===== config.mk =====
export PLATFORM = ihp-sg13g2
export DESIGN_NAME = qinst_timing_queue
export DESIGN_NICKNAME = d
export VERILOG_FILES = /design/src/rtl/qinst_timing_queue.sv
export SDC_FILE = /design/constraint.sdc
export NUM_CORES = 1
export LEC_CHECK = 0
export ABC_AREA = 1
export BUFFER_PORTS_ARGS = -buffer_cell sg13g2_buf_2
export CAP_MARGIN = 10
export CORE_MARGIN = 20
export CORE_UTILIZATION = 35
export DETAILED_ROUTE_END_ITERATION = 8
export PLACE_DENSITY_LB_ADDON = 0.12
export SYNTH_ARGS = -nofsm -noshare
export SYNTH_HDL_FRONTEND = slang
export SYNTH_SLANG_ARGS = --single-unit

===== constraint.sdc =====
create_clock -name clk -period 2.2 [get_ports clk]
set_clock_uncertainty 0.1 [all_clocks]
set_input_delay 0.11 -clock clk [delete_from_list [all_inputs] [get_ports clk]]
set_output_delay 0.11 -clock clk [all_outputs]
set_load 0.01 [all_outputs]

===== src/rtl/qinst_timing_queue.sv =====
// qinst_timing_queue: circular FIFO of {inst, delta} feeding a timed issue FSM (IDLE/WAIT/ISSUE).
// Define QTQ_ISSUE_STATS_EN to build the issued_cnt statistics counter; otherwise issued_cnt reads 0.
module qinst_timing_queue #(
  parameter int DEPTH = 8,
  parameter int TW = 16
) (
  input  logic clk,
  input  logic rst_n,
  input  logic enq_valid,
  output logic enq_ready,
  input  logic [63:0] enq_inst,
  input  logic [TW-1:0] enq_delta,
  input  logic run,
  input  logic flush,
  output logic issue_valid,
  output logic [63:0] issue_inst,
  input  logic issue_ack,
  output logic [$clog2(DEPTH):0] level,
  output logic busy,
  output logic ovf_err,
  output logic late_err,
  input  logic err_clr,
  output logic [31:0] issued_cnt
);
  localparam int AW = $clog2(DEPTH);
  localparam int LW = AW + 1;
  typedef enum logic [1:0] {IDLE, WAIT, ISSUE} state_t;
  state_t state;
  logic [63:0] inst_mem [DEPTH];
  logic [TW-1:0] delta_mem [DEPTH];
  logic [AW-1:0] wr_ptr, rd_ptr;
  logic [TW-1:0] cnt, head_delta;
  logic [63:0] hold;
  logic push, pop;
  assign issue_valid = state == ISSUE;
  assign issue_inst = issue_valid ? hold : '0;
  assign enq_ready = level != LW'(DEPTH);
  assign busy = state != IDLE || level != '0;
  assign head_delta = delta_mem[rd_ptr];
  // level is registered, so a freshly written entry only becomes poppable next cycle
  assign push = rst_n && !flush && enq_valid && enq_ready;
  assign pop = rst_n && !flush && run && level != '0 && (state == IDLE || (issue_valid && issue_ack));
  always_ff @(posedge clk)
    if (push) begin
      inst_mem[wr_ptr] <= enq_inst;
      delta_mem[wr_ptr] <= enq_delta;
    end
  always_ff @(posedge clk)
    if (!rst_n || flush) begin
      state <= IDLE;
      wr_ptr <= '0;
      rd_ptr <= '0;
      level <= '0;
      cnt <= '0;
      hold <= '0;
    end else begin
      if (push) wr_ptr <= wr_ptr + AW'(1);
      if (pop) begin
        rd_ptr <= rd_ptr + AW'(1);
        hold <= inst_mem[rd_ptr];
        cnt <= head_delta;
        state <= head_delta == '0 ? ISSUE : WAIT;
      end else if (state == WAIT && run) begin
        cnt <= cnt - TW'(1);
        if (cnt == TW'(1)) state <= ISSUE;
      end else if (issue_valid && issue_ack) begin
        state <= IDLE;
      end
      level <= level + LW'(push) - LW'(pop);
    end
  always_ff @(posedge clk)
    if (!rst_n) begin
      ovf_err <= 1'b0;
      late_err <= 1'b0;
    end else begin
      ovf_err <= (enq_valid && !enq_ready) || (ovf_err && !err_clr);
      late_err <= (issue_valid && !issue_ack) || (late_err && !err_clr);
    end
`ifdef QTQ_ISSUE_STATS_EN
  always_ff @(posedge clk)
    if (!rst_n || flush) issued_cnt <= '0;
    else if (issue_valid && issue_ack) issued_cnt <= issued_cnt + 32'd1;
`else
  assign issued_cnt = '0;
`endif
endmodule


* Word-level counts from Yosys, hierarchy flattened *
Memory sizes are Yosys's and may differ from the RTL's. A register that Yosys moved wholly into a read port is not among the register bits.
Index checks and enable logic that the tools add are counted.

operators by class
  add/sub/neg operators = 5
  equality and inequality tests = 5
  muxes and demuxes = 12
  reduce and logical (&&, ||, !) cells = 29

operators by type and width
  operator                 count
  $mux W64                 1
  $mux W16                 2
  $eq A16 B1 Y1 const B    1
  $logic_not A16 Y1        1
  $sub A16 B1 Y16 const B  1
  $logic_and A1 B1 Y1      12
  $mux W2                  5
  $add A3 B1 Y3 const B    2
  $mux W3                  2
  $logic_not A1 Y1         5
  $logic_or A1 B1 Y1       5
  $add A4 B1 Y4            1
  $ne A4 B4 Y1 const B     1
  $reduce_bool A2 Y1       2
  $reduce_bool A4 Y1       1
  $sub A4 B1 Y4            1
  $ne A3 B2 Y1 const B     1
  $reduce_bool A3 Y1       1
  $eq A2 B1 Y1 const B     1
  $eq A2 B2 Y1 const B     1
  $logic_not A2 Y1         1
  $mux W1                  2
  $reduce_and A2 Y1        1

word-level totals
  bits in registers = 30
  memory bits (writable) = 640
  input port bits = 87
  output and inout bits = 105
  word-level logic and storage cells = 60
  memories kept = 2

memories
  memory     words  bits a word  rd ports  clocked after memory_dff  write ports  line  text
  inst_mem   8      64           1         1                         1            29    logic [63:0] inst_mem [DEPTH];
  delta_mem  8      16           1         1                         1            30    logic [TW-1:0] delta_mem [DEPTH];

* Longest topological paths before layout *
Gate-level depths: netlist of run 1.

  word-level depth = 7
  depth in mapped cells = 15
  mapped depth without buffers = 12

* Worst setup path after synthesis of run 1 *
OpenSTA, ideal clock, no wires.

  kind = register to register
  from = reg level[2]
  to = mem inst_mem[7][46]
  setup time = 0.122 ns
  arrival time = 1.249 ns
  required time = 1.978 ns
  slack = 0.729 ns
  stages on the path, launching flop included = 14
  path buffers = 4
  period minus slack after synthesis = 1.471 ns
  path through = dfrbpq_1 buf_16 nor2_2 nand3_1 nand2_2 nor2_2 inv_2 nor2_2 inv_2 nor2_2 buf_8 buf_16 buf_8 mux2_1

between the ends
  longest elaborated chain between the ends = 4

RTL lines
  what                           line  text
  start: declaration             18    output logic [$clog2(DEPTH):0] level,
  start signal: assignment       69    level <= level + LW'(push) - LW'(pop);
  $ne A4 B4 Y1                   37    assign enq_ready = level != LW'(DEPTH);
  named net enq_ready            10    output logic enq_ready,
  $logic_and A1 B1 Y1            41    assign push = rst_n && !flush && enq_valid && enq_ready;
  $mux W1                        44    if (push) begin
  $mux W1 (implied by the code)  45    inst_mem[wr_ptr] <= enq_inst;
  end: declaration               29

The timed path passes the listed nets, and every way through them passes these cells.

==> results.md, run 1 <==
- Status: finished with violations
- Failing checks: fanout limit
- Max stage delay on crit path: 0.25 ns
- Seq cells post-synth: 737
- Number of global-route vias before repair: 27190
- Pins over their fanout limit: 1
- Initial antenna violation count: 1
- DRT Pass-1 Iters: 5
- Avg WL per Cell: 27.95 um
- CP arrival: 2.05 ns
- Period minus WS final: 1.927 ns
- Sequential-to-total area share from yosys stat: 56.65%
- RSZ-0062 raised after global routing: false
- CTS Buf Count: 110
- Tcrit/Tclk final: 87.60%
- Final Hold Violating Endpoints: 0
- HPWL after detailed placement: 99.23 mm
- Clock Pin Slew Worst Setup and Hold Paths: 0.03 ns
- Synthesized area per cell: 17.89 um2
- Max Fclk: 0.5189 GHz
- PwrDens: 405.7 mW/mm2
- Total I/O pin count: 192
- Required @ worst endpoint: 2.33 ns
- Bufs and invs on worst path: 4
- Initial detailed-routing violation count: 950
- Core footprint: 0.1805 mm2
- CTS Buffer Depth: 3
- Layout area overhead: 20.87%
- # clock sinks: 737
- FP Rows: 112
- Max-slew violation count: 0
- Clock root cell: buf_16
- Tot Pwr: 31.25 mW
- Critical path type: reg -> reg
- Slowest stage cell, crit path: dfrbpq_1
- Total negative slack: 0 ns
- Peak supply drop: 15.67 mV
- GR Overflow Total: 0
- CP Cell Sequence: buf_1 -> nor2_1 -> buf_1 -> buf_2 -> buf_1 -> a22oi_1 -> nand3_1 -> nand3_1 -> a21oi_1
- Layout cell share with drive strength beyond 1: 8.171%
- Max_cap viols: 0
- WL final: 132.0 mm
- Cell area after synthesis: 0.06373 mm2
- CP Capture Type: flip-flop
- Relative slew slack: 81.81%
- Setup Fix Bufs, Post-CTS: 0
- Ys Warns: 1
- Largest net degree at the start of global routing: 17
- CP delay by family, top: buffers and inverters
- CTS tree: done
- Worst hold path class: in -> reg
- Top_reg_cell synth: dfrbpq_1
- Pin slew with the least headroom to its limit: 0.4561 ns
- Final setup fails: 0
- Startpoint Class: flip-flop
- Worst-Skew Late Latency: 0.35 ns
- GRT Resource Usage Total: 7.821%
- Die width: 466.7 um
- Post_cts resized: 0
- Cts hold-fix bufs: 87
- Die Ht: 466.7 um
- First-pass GRT wire length: 198.6 mm
- Reg-to-reg setup timing slack: 0.27 ns
- Post-route ant nets: 0
- Mapped Cells: 3563
- # diodes: 0
- Initial Util: 35.32%
- Via density: 5.355
- Yosys cell types: 35
- Die area: 0.2178 mm2
- Post-layout nets: 4808
- # DRC: 0
- Vias post-DR: 25300
- Gpl congestion: 0.4794
- Number of port buffers: 159
- Leakage: 6855 nW
- CTS H-tree depth: 4
- Tap Count: 0
- Crit Path Max Fanout: 8
- Post-layout util: 42.69%
- Worst path most repeated cell: buf_1
-- path summary, 6_finish.rpt --
path | startpoint | cells after the start | end
worst max-delay path | rd_ptr[0]$_SDFFE_PP0P_ | 9 | hold[20]$_SDFFE_PP0P_
worst min register to register | delta_mem[4][9]$_DFFE_PP_ | 2 | delta_mem[4][9]$_DFFE_PP_
worst min-delay path | run | 6 | cnt[11]$_SDFFE_PP0P_
worst max register to register | rd_ptr[0]$_SDFFE_PP0P_ | 9 | hold[20]$_SDFFE_PP0P_
-- stage by stage --
| stage | std cells | hold slack, ns | setup slack [ns] | instance area [um2] |
|---|---|---|---|---|
| after floorplan | 4330 | 0.1014 | 0.7292 | 69300 |
| after global placement | 4522 | 0.1859 | 0.2718 | 70440 |
| after detailed placement | 4522 | 0.1867 | 0.2139 | 70440 |
| after CTS | 4724 | 0.09113 | 0.1731 | 77030 |
| after global routing | 4724 | 0.1199 | 0.04786 | 77030 |
| final | 4724 | 0.1630 | 0.2729 | 77030 |
-- layout make-up --
| cell class | instances | area (um2) |
|---|---|---|
| flip-flops and latches | 737 | 36100 |
| fillers | 10920 | 103400 |
| clock buffers | 114 | 5171 |
| inverters | 279 | 1542 |
| tie cells | 769 | 5581 |
| clock inverters | 1 | 5.443 |
| multi-input cells | 2182 | 22490 |
| repair buffers | 642 | 6142 |
-- report_power, final --
part / total, mW / internal [mW] / switching, mW
logic: 1.21 / 0.502 / 0.708
clock network: 11.6 / 7.52 / 4.06
registers: 18.5 / 18.3 / 0.130
-- placed cells by master (no fill, tap or decap), types with 36 or more instances in the layout --
cell type,count
nand3_1,239
mux2_1,398
dlygate4sd3_1,87
inv_1,271
tiehi,737
nor2b_1,69
buf_1,312
a21oi_1,292
buf_2,220
nor2_1,57
dfrbpq_1,737
nand2_1,607
buf_16,114
o21ai_1,404
a22oi_1,36
-- state kept, by name, summed over array words and instances (netlist names), 2 cells and up, named ones only --
register and flops:
rd_ptr 3, wr_ptr 3, delta_mem 128, cnt 16, hold 64, level 4, state 2, inst_mem 512
-- per-layer routing --
| layer | vias up | global-route usage, % | wire, um |
|---|---|---|---|
| Metal1 | 13960 | - | - |
| Metal2 | 11160 | 18.22 | 69290 |
| Metal3 | 177 | 13.46 | 61600 |
| Metal4 | 3 | 0 | 1111 |
| Metal5 | - | 0 | 27 |
-- worst register-to-register path: cells and delay by family, from the launching register on --
family / cells / stage delay [ns]
flip-flops: 1 / 0.25
AO/OA/AOI/OAI: 2 / 0.22
AND/OR/NAND/NOR: 3 / 0.34
buffers and inverters: 4 / 0.90
-- cells in the mapped netlist, types with 3 or more instances --
| master | number | area [um2] |
|---|---|---|
| a21oi_1 | 292 | 2649 |
| a221oi_1 | 19 | 275.8 |
| a22oi_1 | 36 | 390.5 |
| and2_1 | 3 | 27.22 |
| buf_1 | 207 | 1502 |
| buf_16 | 3 | 136.1 |
| buf_2 | 99 | 898.1 |
| buf_4 | 25 | 362.9 |
| buf_8 | 29 | 684.0 |
| dfrbpq_1 | 737 | 36100 |
| inv_1 | 270 | 1470 |
| inv_2 | 7 | 50.80 |
| mux2_1 | 398 | 7221 |
| nand2_1 | 607 | 4405 |
| nand2_2 | 7 | 76.20 |
| nand2b_1 | 4 | 36.29 |
| nand3_1 | 239 | 2168 |
| nor2_1 | 57 | 413.7 |
| nor2_2 | 8 | 87.09 |
| nor2b_1 | 69 | 626.0 |
| nor3_1 | 21 | 190.5 |
| o21ai_1 | 404 | 3665 |
| xnor2_1 | 5 | 72.58 |
-- kinds of logic (layout without fill, tap and decap cells) --
group | count (synthesis) | in the layout | share of synthesized area, %
AND/OR/NAND/NOR | 1025 | 1025 | 12.82
AO/OA/AOI/OAI | 752 | 752 | 10.97
flip-flops | 737 | 737 | 56.65
buffers and inverters | 642 | 1036 | 8.043
multiplexers | 398 | 398 | 11.33
XOR/XNOR | 7 | 7 | 0.1594
other | 2 | 769 | 0.02278
Note: power is estimated with default switching activity, not from simulation.
==> inputs of run 2 (changes only) <==
RECOVER_POWER = 100   (was unset)
==> run 2 against run 1 <==
Net effect: the flow still finishes with violations (fanout limit); first-iteration DRC count grew 2.4%; clock-buffer cell count is the same; setup slack lost 0.11 ns; fmax is 5.2% lower; hold slack improved by 0.0073 ns; critical path depth grew 4; final cell count did not move; critical endpoint is now inst_mem[0][59]$_DFFE_PP_; largest cell class unchanged; largest power group unchanged.
==> results.md, run 2 (same netlist as run 1, synthesis figures left out) <==
- Status: finished with violations
- Failing checks: fanout limit
- Hold Path Stages: 6 (unchanged)
- GRT Resource Usage Total: 7.821% (unchanged)
- Dpl cell area: 0.07044 mm2 (unchanged)
- Period minus WS final: 2.034 ns (+0.1064 ns)
- Initial detailed-routing violation count: 973 (+2.4%)
- CTS H-tree depth: 4 (unchanged)
- CP Capture Type: flip-flop
- Peak supply drop: 15.76 mV (+0.58%)
- Post_cts resized: 0 (unchanged)
- CTS Buf Count: 110 (unchanged)
- Pins over their fanout limit: 1 (unchanged)
- Initial antenna violation count: 1 (unchanged)
- Post-place setup slack: 0.2139 ns (unchanged)
- WL final: 131.9 mm (about the same)
- Layout Cells excl Fill: 4724 (unchanged)
- Total negative slack: 0 ns (unchanged)
- Metal3 global-route usage: 13.46% (unchanged)
- Most used routing layer: Metal2
- Seq pwr share: 59.0% (about the same)
- Layout cell share with drive strength beyond 1: 5.948% (-2.2 points)
- Required @ worst endpoint: 2.33 ns (about the same)
- # diodes: 0 (unchanged)
- Most frequent cells in the layout: 737 x dfrbpq_1, 737 x tiehi, 609 x nand2_1, 409 x buf_1, 404 x o21ai_1
- Worst Hold End: cnt[11]$_SDFFE_PP0P_
- Finished Cell Area: 0.07679 mm2 (-0.32%)
- First-pass GRT wire length: 198.6 mm (unchanged)
- Post-layout nets: 4808 (unchanged)
- Setup Fix Bufs, Post-CTS: 0 (unchanged)
- CTS tree: done
- Final WS setup: 0.1665 ns (-0.1064 ns)
- Initial Util: 35.32% (unchanged)
- CP Cell Sequence: dlygate4sd3_1 -> buf_2 -> inv_2 -> nand2_2 -> nor2b_2 -> nand2_1 -> inv_4 -> nand2_2 -> nor3_2 -> buf_8 -> buf_8 -> buf_1 -> mux2_1
- Reg-to-reg setup timing slack: 0.20 ns (-0.07 ns)
- Min-delay src: run
- GR Overflow Total: 0 (unchanged)
- Vias post-DR: 25340 (+0.18%)
- Tcrit/Tclk final: 92.43% (+4.8 points)
- Final Hold Violating Endpoints: 0 (unchanged)
- # clock sinks: 737 (unchanged)
- Startpoint Class: input port
- Pin slew with the least headroom to its limit: 0.4160 ns (-0.04001 ns)
- Slowest stage cell, crit path: dlygate4sd3_1
- Metal4 GRT Util: 0% (unchanged)
- DRT Pass-1 Iters: 4 (-1)
- Number of global-route vias before repair: 27190 (unchanged)
- FP Rows: 112 (unchanged)
- Critical path type: in -> reg
- Max-slew violation count: 0 (unchanged)
- Cts hold-fix bufs: 87 (unchanged)
- Post-route ant nets: 0 (unchanged)
- Max_cap viols: 0 (unchanged)
- Switching share of total power: 15.69% (about the same)
- Worst-Skew Late Latency: 0.35 ns (about the same)
- Layout area overhead: 20.49%
- CP arrival: 2.17 ns (+0.12 ns)
- Filler cells: 10960 (+0.38%)
- Leading registers by flop count: inst_mem x512, delta_mem x128, hold x64
- Core footprint: 0.1805 mm2 (unchanged)
- Leakage: 6856 nW (about the same)
- RR Startpoint: level[2]$_SDFF_PP0_
- Avg WL per Cell: 27.93 um (about the same)
- HPWL after detailed placement: 99.23 mm (unchanged)
- Total I/O pin count: 192 (unchanged)
- CP delay by family, top: buffers and inverters
- Comb pwr share: 3.9% (about the same)
- # DRC: 0 (unchanged)
- Die width: 466.7 um (unchanged)
- Clock Pin Slew Worst Setup and Hold Paths: 0.03 ns (about the same)
- Final setup fails: 0 (unchanged)
- Gpl congestion: 0.4794 (unchanged)
- Bufs and invs on worst path: 7 (+3)
- Die area: 0.2178 mm2 (unchanged)
- Relative slew slack: 83.41% (+1.6 points)
- PwrDens: 407.1 mW/mm2 (+0.33%)
- Largest net degree at the start of global routing: 17 (unchanged)
- Largest register FFs: 512 (unchanged)
- Worst hold path class: in -> reg
- Crit Path Max Fanout: 8 (unchanged)
- Tap Count: 0 (unchanged)
- Max stage delay on crit path: 0.36 ns (+0.11 ns)
- Tot Pwr: 31.26 mW (about the same)
- Clock share of power: 37.1% (about the same)
- Max Fclk: 0.4918 GHz (-5.2%)
- Number of port buffers: 159 (unchanged)
- Die Ht: 466.7 um (unchanged)
- Switch Pwr: 4.903 mW (about the same)
- R2R depth: 10 (+1)
- RSZ-0062 raised after global routing: false
- Clock root cell: buf_16
- Cell count after placement: 4522 (unchanged)
- Reg2reg end: inst_mem[0][59]$_DFFE_PP_
- CTS Buffer Depth: 3 (unchanged)
- Via density: 5.364 (+0.18%)
- Metal2 usage: 18.22% (unchanged)
- Biggest register: inst_mem
- Internal: 26.35 mW (about the same)
==> run 2: cell types whose count changed in the layout (fill, tap and decap cells not counted) <==
| cell | change |
|---|---|
| buf_1 | +97 |
| buf_2 | -93 |
| buf_4 | -2 |
| buf_8 | -2 |
| inv_1 | +1 |
| inv_2 | -1 |
| nand2_1 | +2 |
| nand2_2 | -2 |
| nor2_1 | +5 |
| nor2_2 | -5 |
==> run 2: metrics by stage <==
| step | util, % | hold slack (ns) |
|---|---|---|
| floorplan | - | 0.1014 |
| global placement | 39.03 | 0.1859 |
| detailed placement | 39.03 | 0.1867 |
| CTS | 42.69 | 0.09113 |
| global route | 42.55 | 0.1199 |
| finish | 42.55 | 0.1703 |
==> run 2: per-layer routing <==
layer / vias up / routed length (um) / share of wire, %
Metal5: - / 30 / 0.023
Metal4: 5 / 957 / 0.73
Metal3: 160 / 61670 / 47
Metal2: 11220 / 69270 / 53
Metal1: 13960 / - / -
==> run 2: tightest hold or removal path: stages <==
cell	delay (ns)
buf_2	0.06
inv_1	0.07
nor3_1	0.09
buf_2	0.14
o21ai_1	0.06
a21oi_1	0.06
==> run 2: power groups by stage <==
stage                     Sequential [mW]  Clock [mW]  Combinational (mW)
final                                18.5        11.6                1.21
after CTS                            18.5        11.8                1.22
after floorplan                      18.6           0               0.842
after global routing                 18.5        12.3                1.39
after detailed placement             18.6           0                1.11
after global placement               18.6           0                1.10
==> run 2: worst max-delay path by stage <==
| stage | from | cells after the start | end |
|---|---|---|---|
| finish | flush | 13 | inst_mem[0][59]$_DFFE_PP_ |
| CTS | state[0]$_SDFFE_PP0P_ | 7 | issue_inst[50] |
| global placement | flush | 12 | inst_mem[2][30]$_DFFE_PP_ |
| detailed placement | rd_ptr[0]$_SDFFE_PP0P_ | 9 | hold[31]$_SDFFE_PP0P_ |
| global route | level[2]$_SDFF_PP0_ | 11 | inst_mem[5][24]$_DFFE_PP_ |
| floorplan | level[2]$_SDFF_PP0_ | 13 | inst_mem[7][46]$_DFFE_PP_ |
==> run 2: layout make-up <==
| class | instances | area (um2) | share of cell area [%] |
|---|---|---|---|
| Sequential cell | 737 | 36100 | 47.02 |
| Multi-Input combinational cell | 2182 | 22460 | 29.25 |
| Timing Repair Buffer | 642 | 5926 | 7.717 |
| Tie cell | 769 | 5581 | 7.268 |
| Clock buffer | 114 | 5171 | 6.734 |
| Inverter | 279 | 1540 | 2.006 |
| Clock inverter | 1 | 5.443 | 0.007089 |
==> inputs of run 3 (changes only) <==
CORE_UTILIZATION = 45   (was 35)
SKIP_CTS_REPAIR_TIMING = 1   (was unset)
==> run 3 against run 2 <==
Net effect: the run still ends with fanout limit unresolved; critical path depth is 2 lower; combinational power barely moved; global-route usage up 1.4 points; utilization grew 13 points; clock power about the same; fmax is 0.28% lower; cell area fell by 0.14%; sequential power is essentially flat; hold slack got worse by 0.049 ns; clock-buffer cell count did not move; setup slack lost 0.0058 ns; non-clock buffer count down 2; critical path type is now reg -> reg.
==> results.md, run 3 (same netlist as run 1, synthesis figures left out) <==
- Status: finished with violations
- Failing checks: fanout limit
- Leakage: 4314 nW (-37%)
- First-pass GRT wire length: 188.8 mm (-4.9%)
- CTS tree: done
- Max-slew violation count: 0 (unchanged)
- Gpl congestion: 0.4934 (+2.9%)
- Avg WL per Cell: 26.27 um (-5.9%)
- Initial Util: 45.78% (+10 points)
- Most frequent cells in the layout: 737 x dfrbpq_1, 737 x tiehi, 608 x nand2_1, 433 x buf_1, 404 x o21ai_1
- Post-route ant nets: 0 (unchanged)
- Vias post-DR: 25600 (+1.0%)
- RSZ-0062 raised after global routing: false
- Max stage delay on crit path: 0.27 ns (-0.09 ns)
- WL final: 124.1 mm (-6.0%)
- Register area: 0.03610 mm2 (unchanged)
- DRT Pass-1 Iters: 5 (+1)
- Slowest stage cell, crit path: buf_1
- Max_cap viols: 0 (unchanged)
- # diodes: 0 (unchanged)
- Peak supply drop: 14.54 mV (-7.7%)
- Final Hold Violating Endpoints: 0 (unchanged)
- Largest net degree at the start of global routing: 17 (unchanged)
- Die Ht: 416.3 um (-11%)
- Layout cell share with drive strength beyond 1: 5.464% (-0.48 points)
- CP delay by family, top: simple AND/OR/NAND/NOR gates
- CTS H-tree depth: 4 (unchanged)
- Dpl cell area: 0.07051 mm2 (+0.11%)
- Biggest register: inst_mem
- Startpoint Class: flip-flop
- Finished Cell Area: 0.07668 mm2 (-0.14%)
- CP Capture Type: flip-flop
- Largest register FFs: 512 (unchanged)
- Clock Pin Slew Worst Setup and Hold Paths: 0.02 ns (about the same)
- Filler cells: 7614 (-31%)
- Max Fclk: 0.4904 GHz (-0.28%)
- Initial antenna violation count: 0 (-1)
- Worst hold path class: in -> reg
- Final setup fails: 0 (unchanged)
- Crit Path Max Fanout: 8 (unchanged)
- Period minus WS final: 2.039 ns (+0.005753 ns)
- Leading registers by flop count: inst_mem x512, delta_mem x128, hold x64
- Initial detailed-routing violation count: 932 (-4.2%)
- Post-layout util: 55.07% (+13 points)
- Worst-Skew Late Latency: 0.35 ns (about the same)
- GRT Resource Usage Total: 9.199% (+1.4 points)
- Required @ worst endpoint: 2.33 ns (about the same)
- Hold_ws: 0.1213 ns (-0.04901 ns)
- GR Overflow Total: 0 (unchanged)
- Pins over their fanout limit: 1 (unchanged)
- Via density: 5.421 (+1.1%)
- Die width: 416.3 um (-11%)
- # DRC: 0 (unchanged)
- Total negative slack: 0 ns (unchanged)
- Core footprint: 0.1392 mm2 (-23%)
- CP Cell Sequence: nor2_1 -> nand3_1 -> nand2_2 -> nor2_2 -> inv_1 -> nor2_2 -> inv_2 -> nor2_1 -> buf_2 -> buf_1 -> mux2_1
- Critical path type: reg -> reg
- Cell count after placement: 4522 (unchanged)
- Layout area overhead: 20.32%
- CP arrival: 2.16 ns (about the same)
- Bufs and invs on worst path: 4 (-3)
- FP Rows: 98 (-13%)
- Number of port buffers: 159 (unchanged)
- CTS Buffer Depth: 3 (unchanged)
- Clock root cell: buf_16
- Tap Count: 0 (unchanged)
- Pin slew with the least headroom to its limit: 0.3761 ns (-0.03998 ns)
- PwrDens: 406.2 mW/mm2 (-0.22%)
- Layout Cells excl Fill: 4722 (-0.042%)
- Total I/O pin count: 192 (unchanged)
- Tcrit/Tclk final: 92.70% (+0.26 points)
- Relative slew slack: 85.00% (+1.6 points)
- Post-layout nets: 4806 (-0.042%)
- HPWL after detailed placement: 94.10 mm (-5.2%)
- CTS Buf Count: 110 (unchanged)
- Die area: 0.1733 mm2 (-20%)
- # clock sinks: 737 (unchanged)
- Number of global-route vias before repair: 26930 (-0.93%)
- Multi-input logic area: 0.02246 mm2 (about the same)
run 3: path summary, 6_finish.rpt:
check | start | to | slack (ns) | depth (start not counted)
setup / recovery | level[2]$_SDFF_PP0_ | inst_mem[7][30]$_DFFE_PP_ | 0.16 | 11
hold / removal | flush | wr_ptr[0]$_SDFFE_PP0P_ | 0.12 | 8
setup reg to reg | level[2]$_SDFF_PP0_ | inst_mem[7][30]$_DFFE_PP_ | 0.16 | 11
hold reg to reg | delta_mem[6][6]$_DFFE_PP_ | delta_mem[6][6]$_DFFE_PP_ | 0.20 | 2
run 3: where the power goes:
part	internal, mW	total (mW)	switching (mW)
logic	0.496	1.21	0.713
clock network	7.52	11.5	3.95
registers	18.3	18.5	0.131
run 3: layout make-up:
| type | instances | share of cell area (%) |
|---|---|---|
| Clock buffer | 114 | 6.744 |
| Clock inverter | 1 | 0.007099 |
| Inverter | 279 | 2.007 |
| Multi-Input combinational cell | 2182 | 29.30 |
| Sequential cell | 737 | 47.09 |
| Tie cell | 769 | 7.279 |
| Timing Repair Buffer | 640 | 7.581 |
run 3: through the flow:
step / power, mW / setup WS [ns]
after floorplan: 19.39 / 0.7292
after global placement: 19.68 / 0.1228
after detailed placement: 19.69 / 0.1190
after CTS: 31.18 / 0.06829
after global routing: 31.93 / 0.01194
final: 31.14 / 0.1607
run 3: layer usage:
layer / track usage, % / share of wire (%) / wire (um)
Metal3: 16.02 / 47 / 58630
Metal4: 0.01448 / 1.2 / 1515
Metal5: 0 / 0.019 / 24
Metal2: 21.20 / 51 / 63890
run 3: worst reg2reg max path, stage delays in order, from the launching register on:
cell and delay (ns):
dfrbpq_1 0.23, nor2_1 0.07, nand3_1 0.07, nand2_2 0.15
nor2_2 0.11, inv_1 0.09, nor2_2 0.08, inv_2 0.04
nor2_1 0.22, buf_2 0.25, buf_1 0.28, mux2_1 0.22
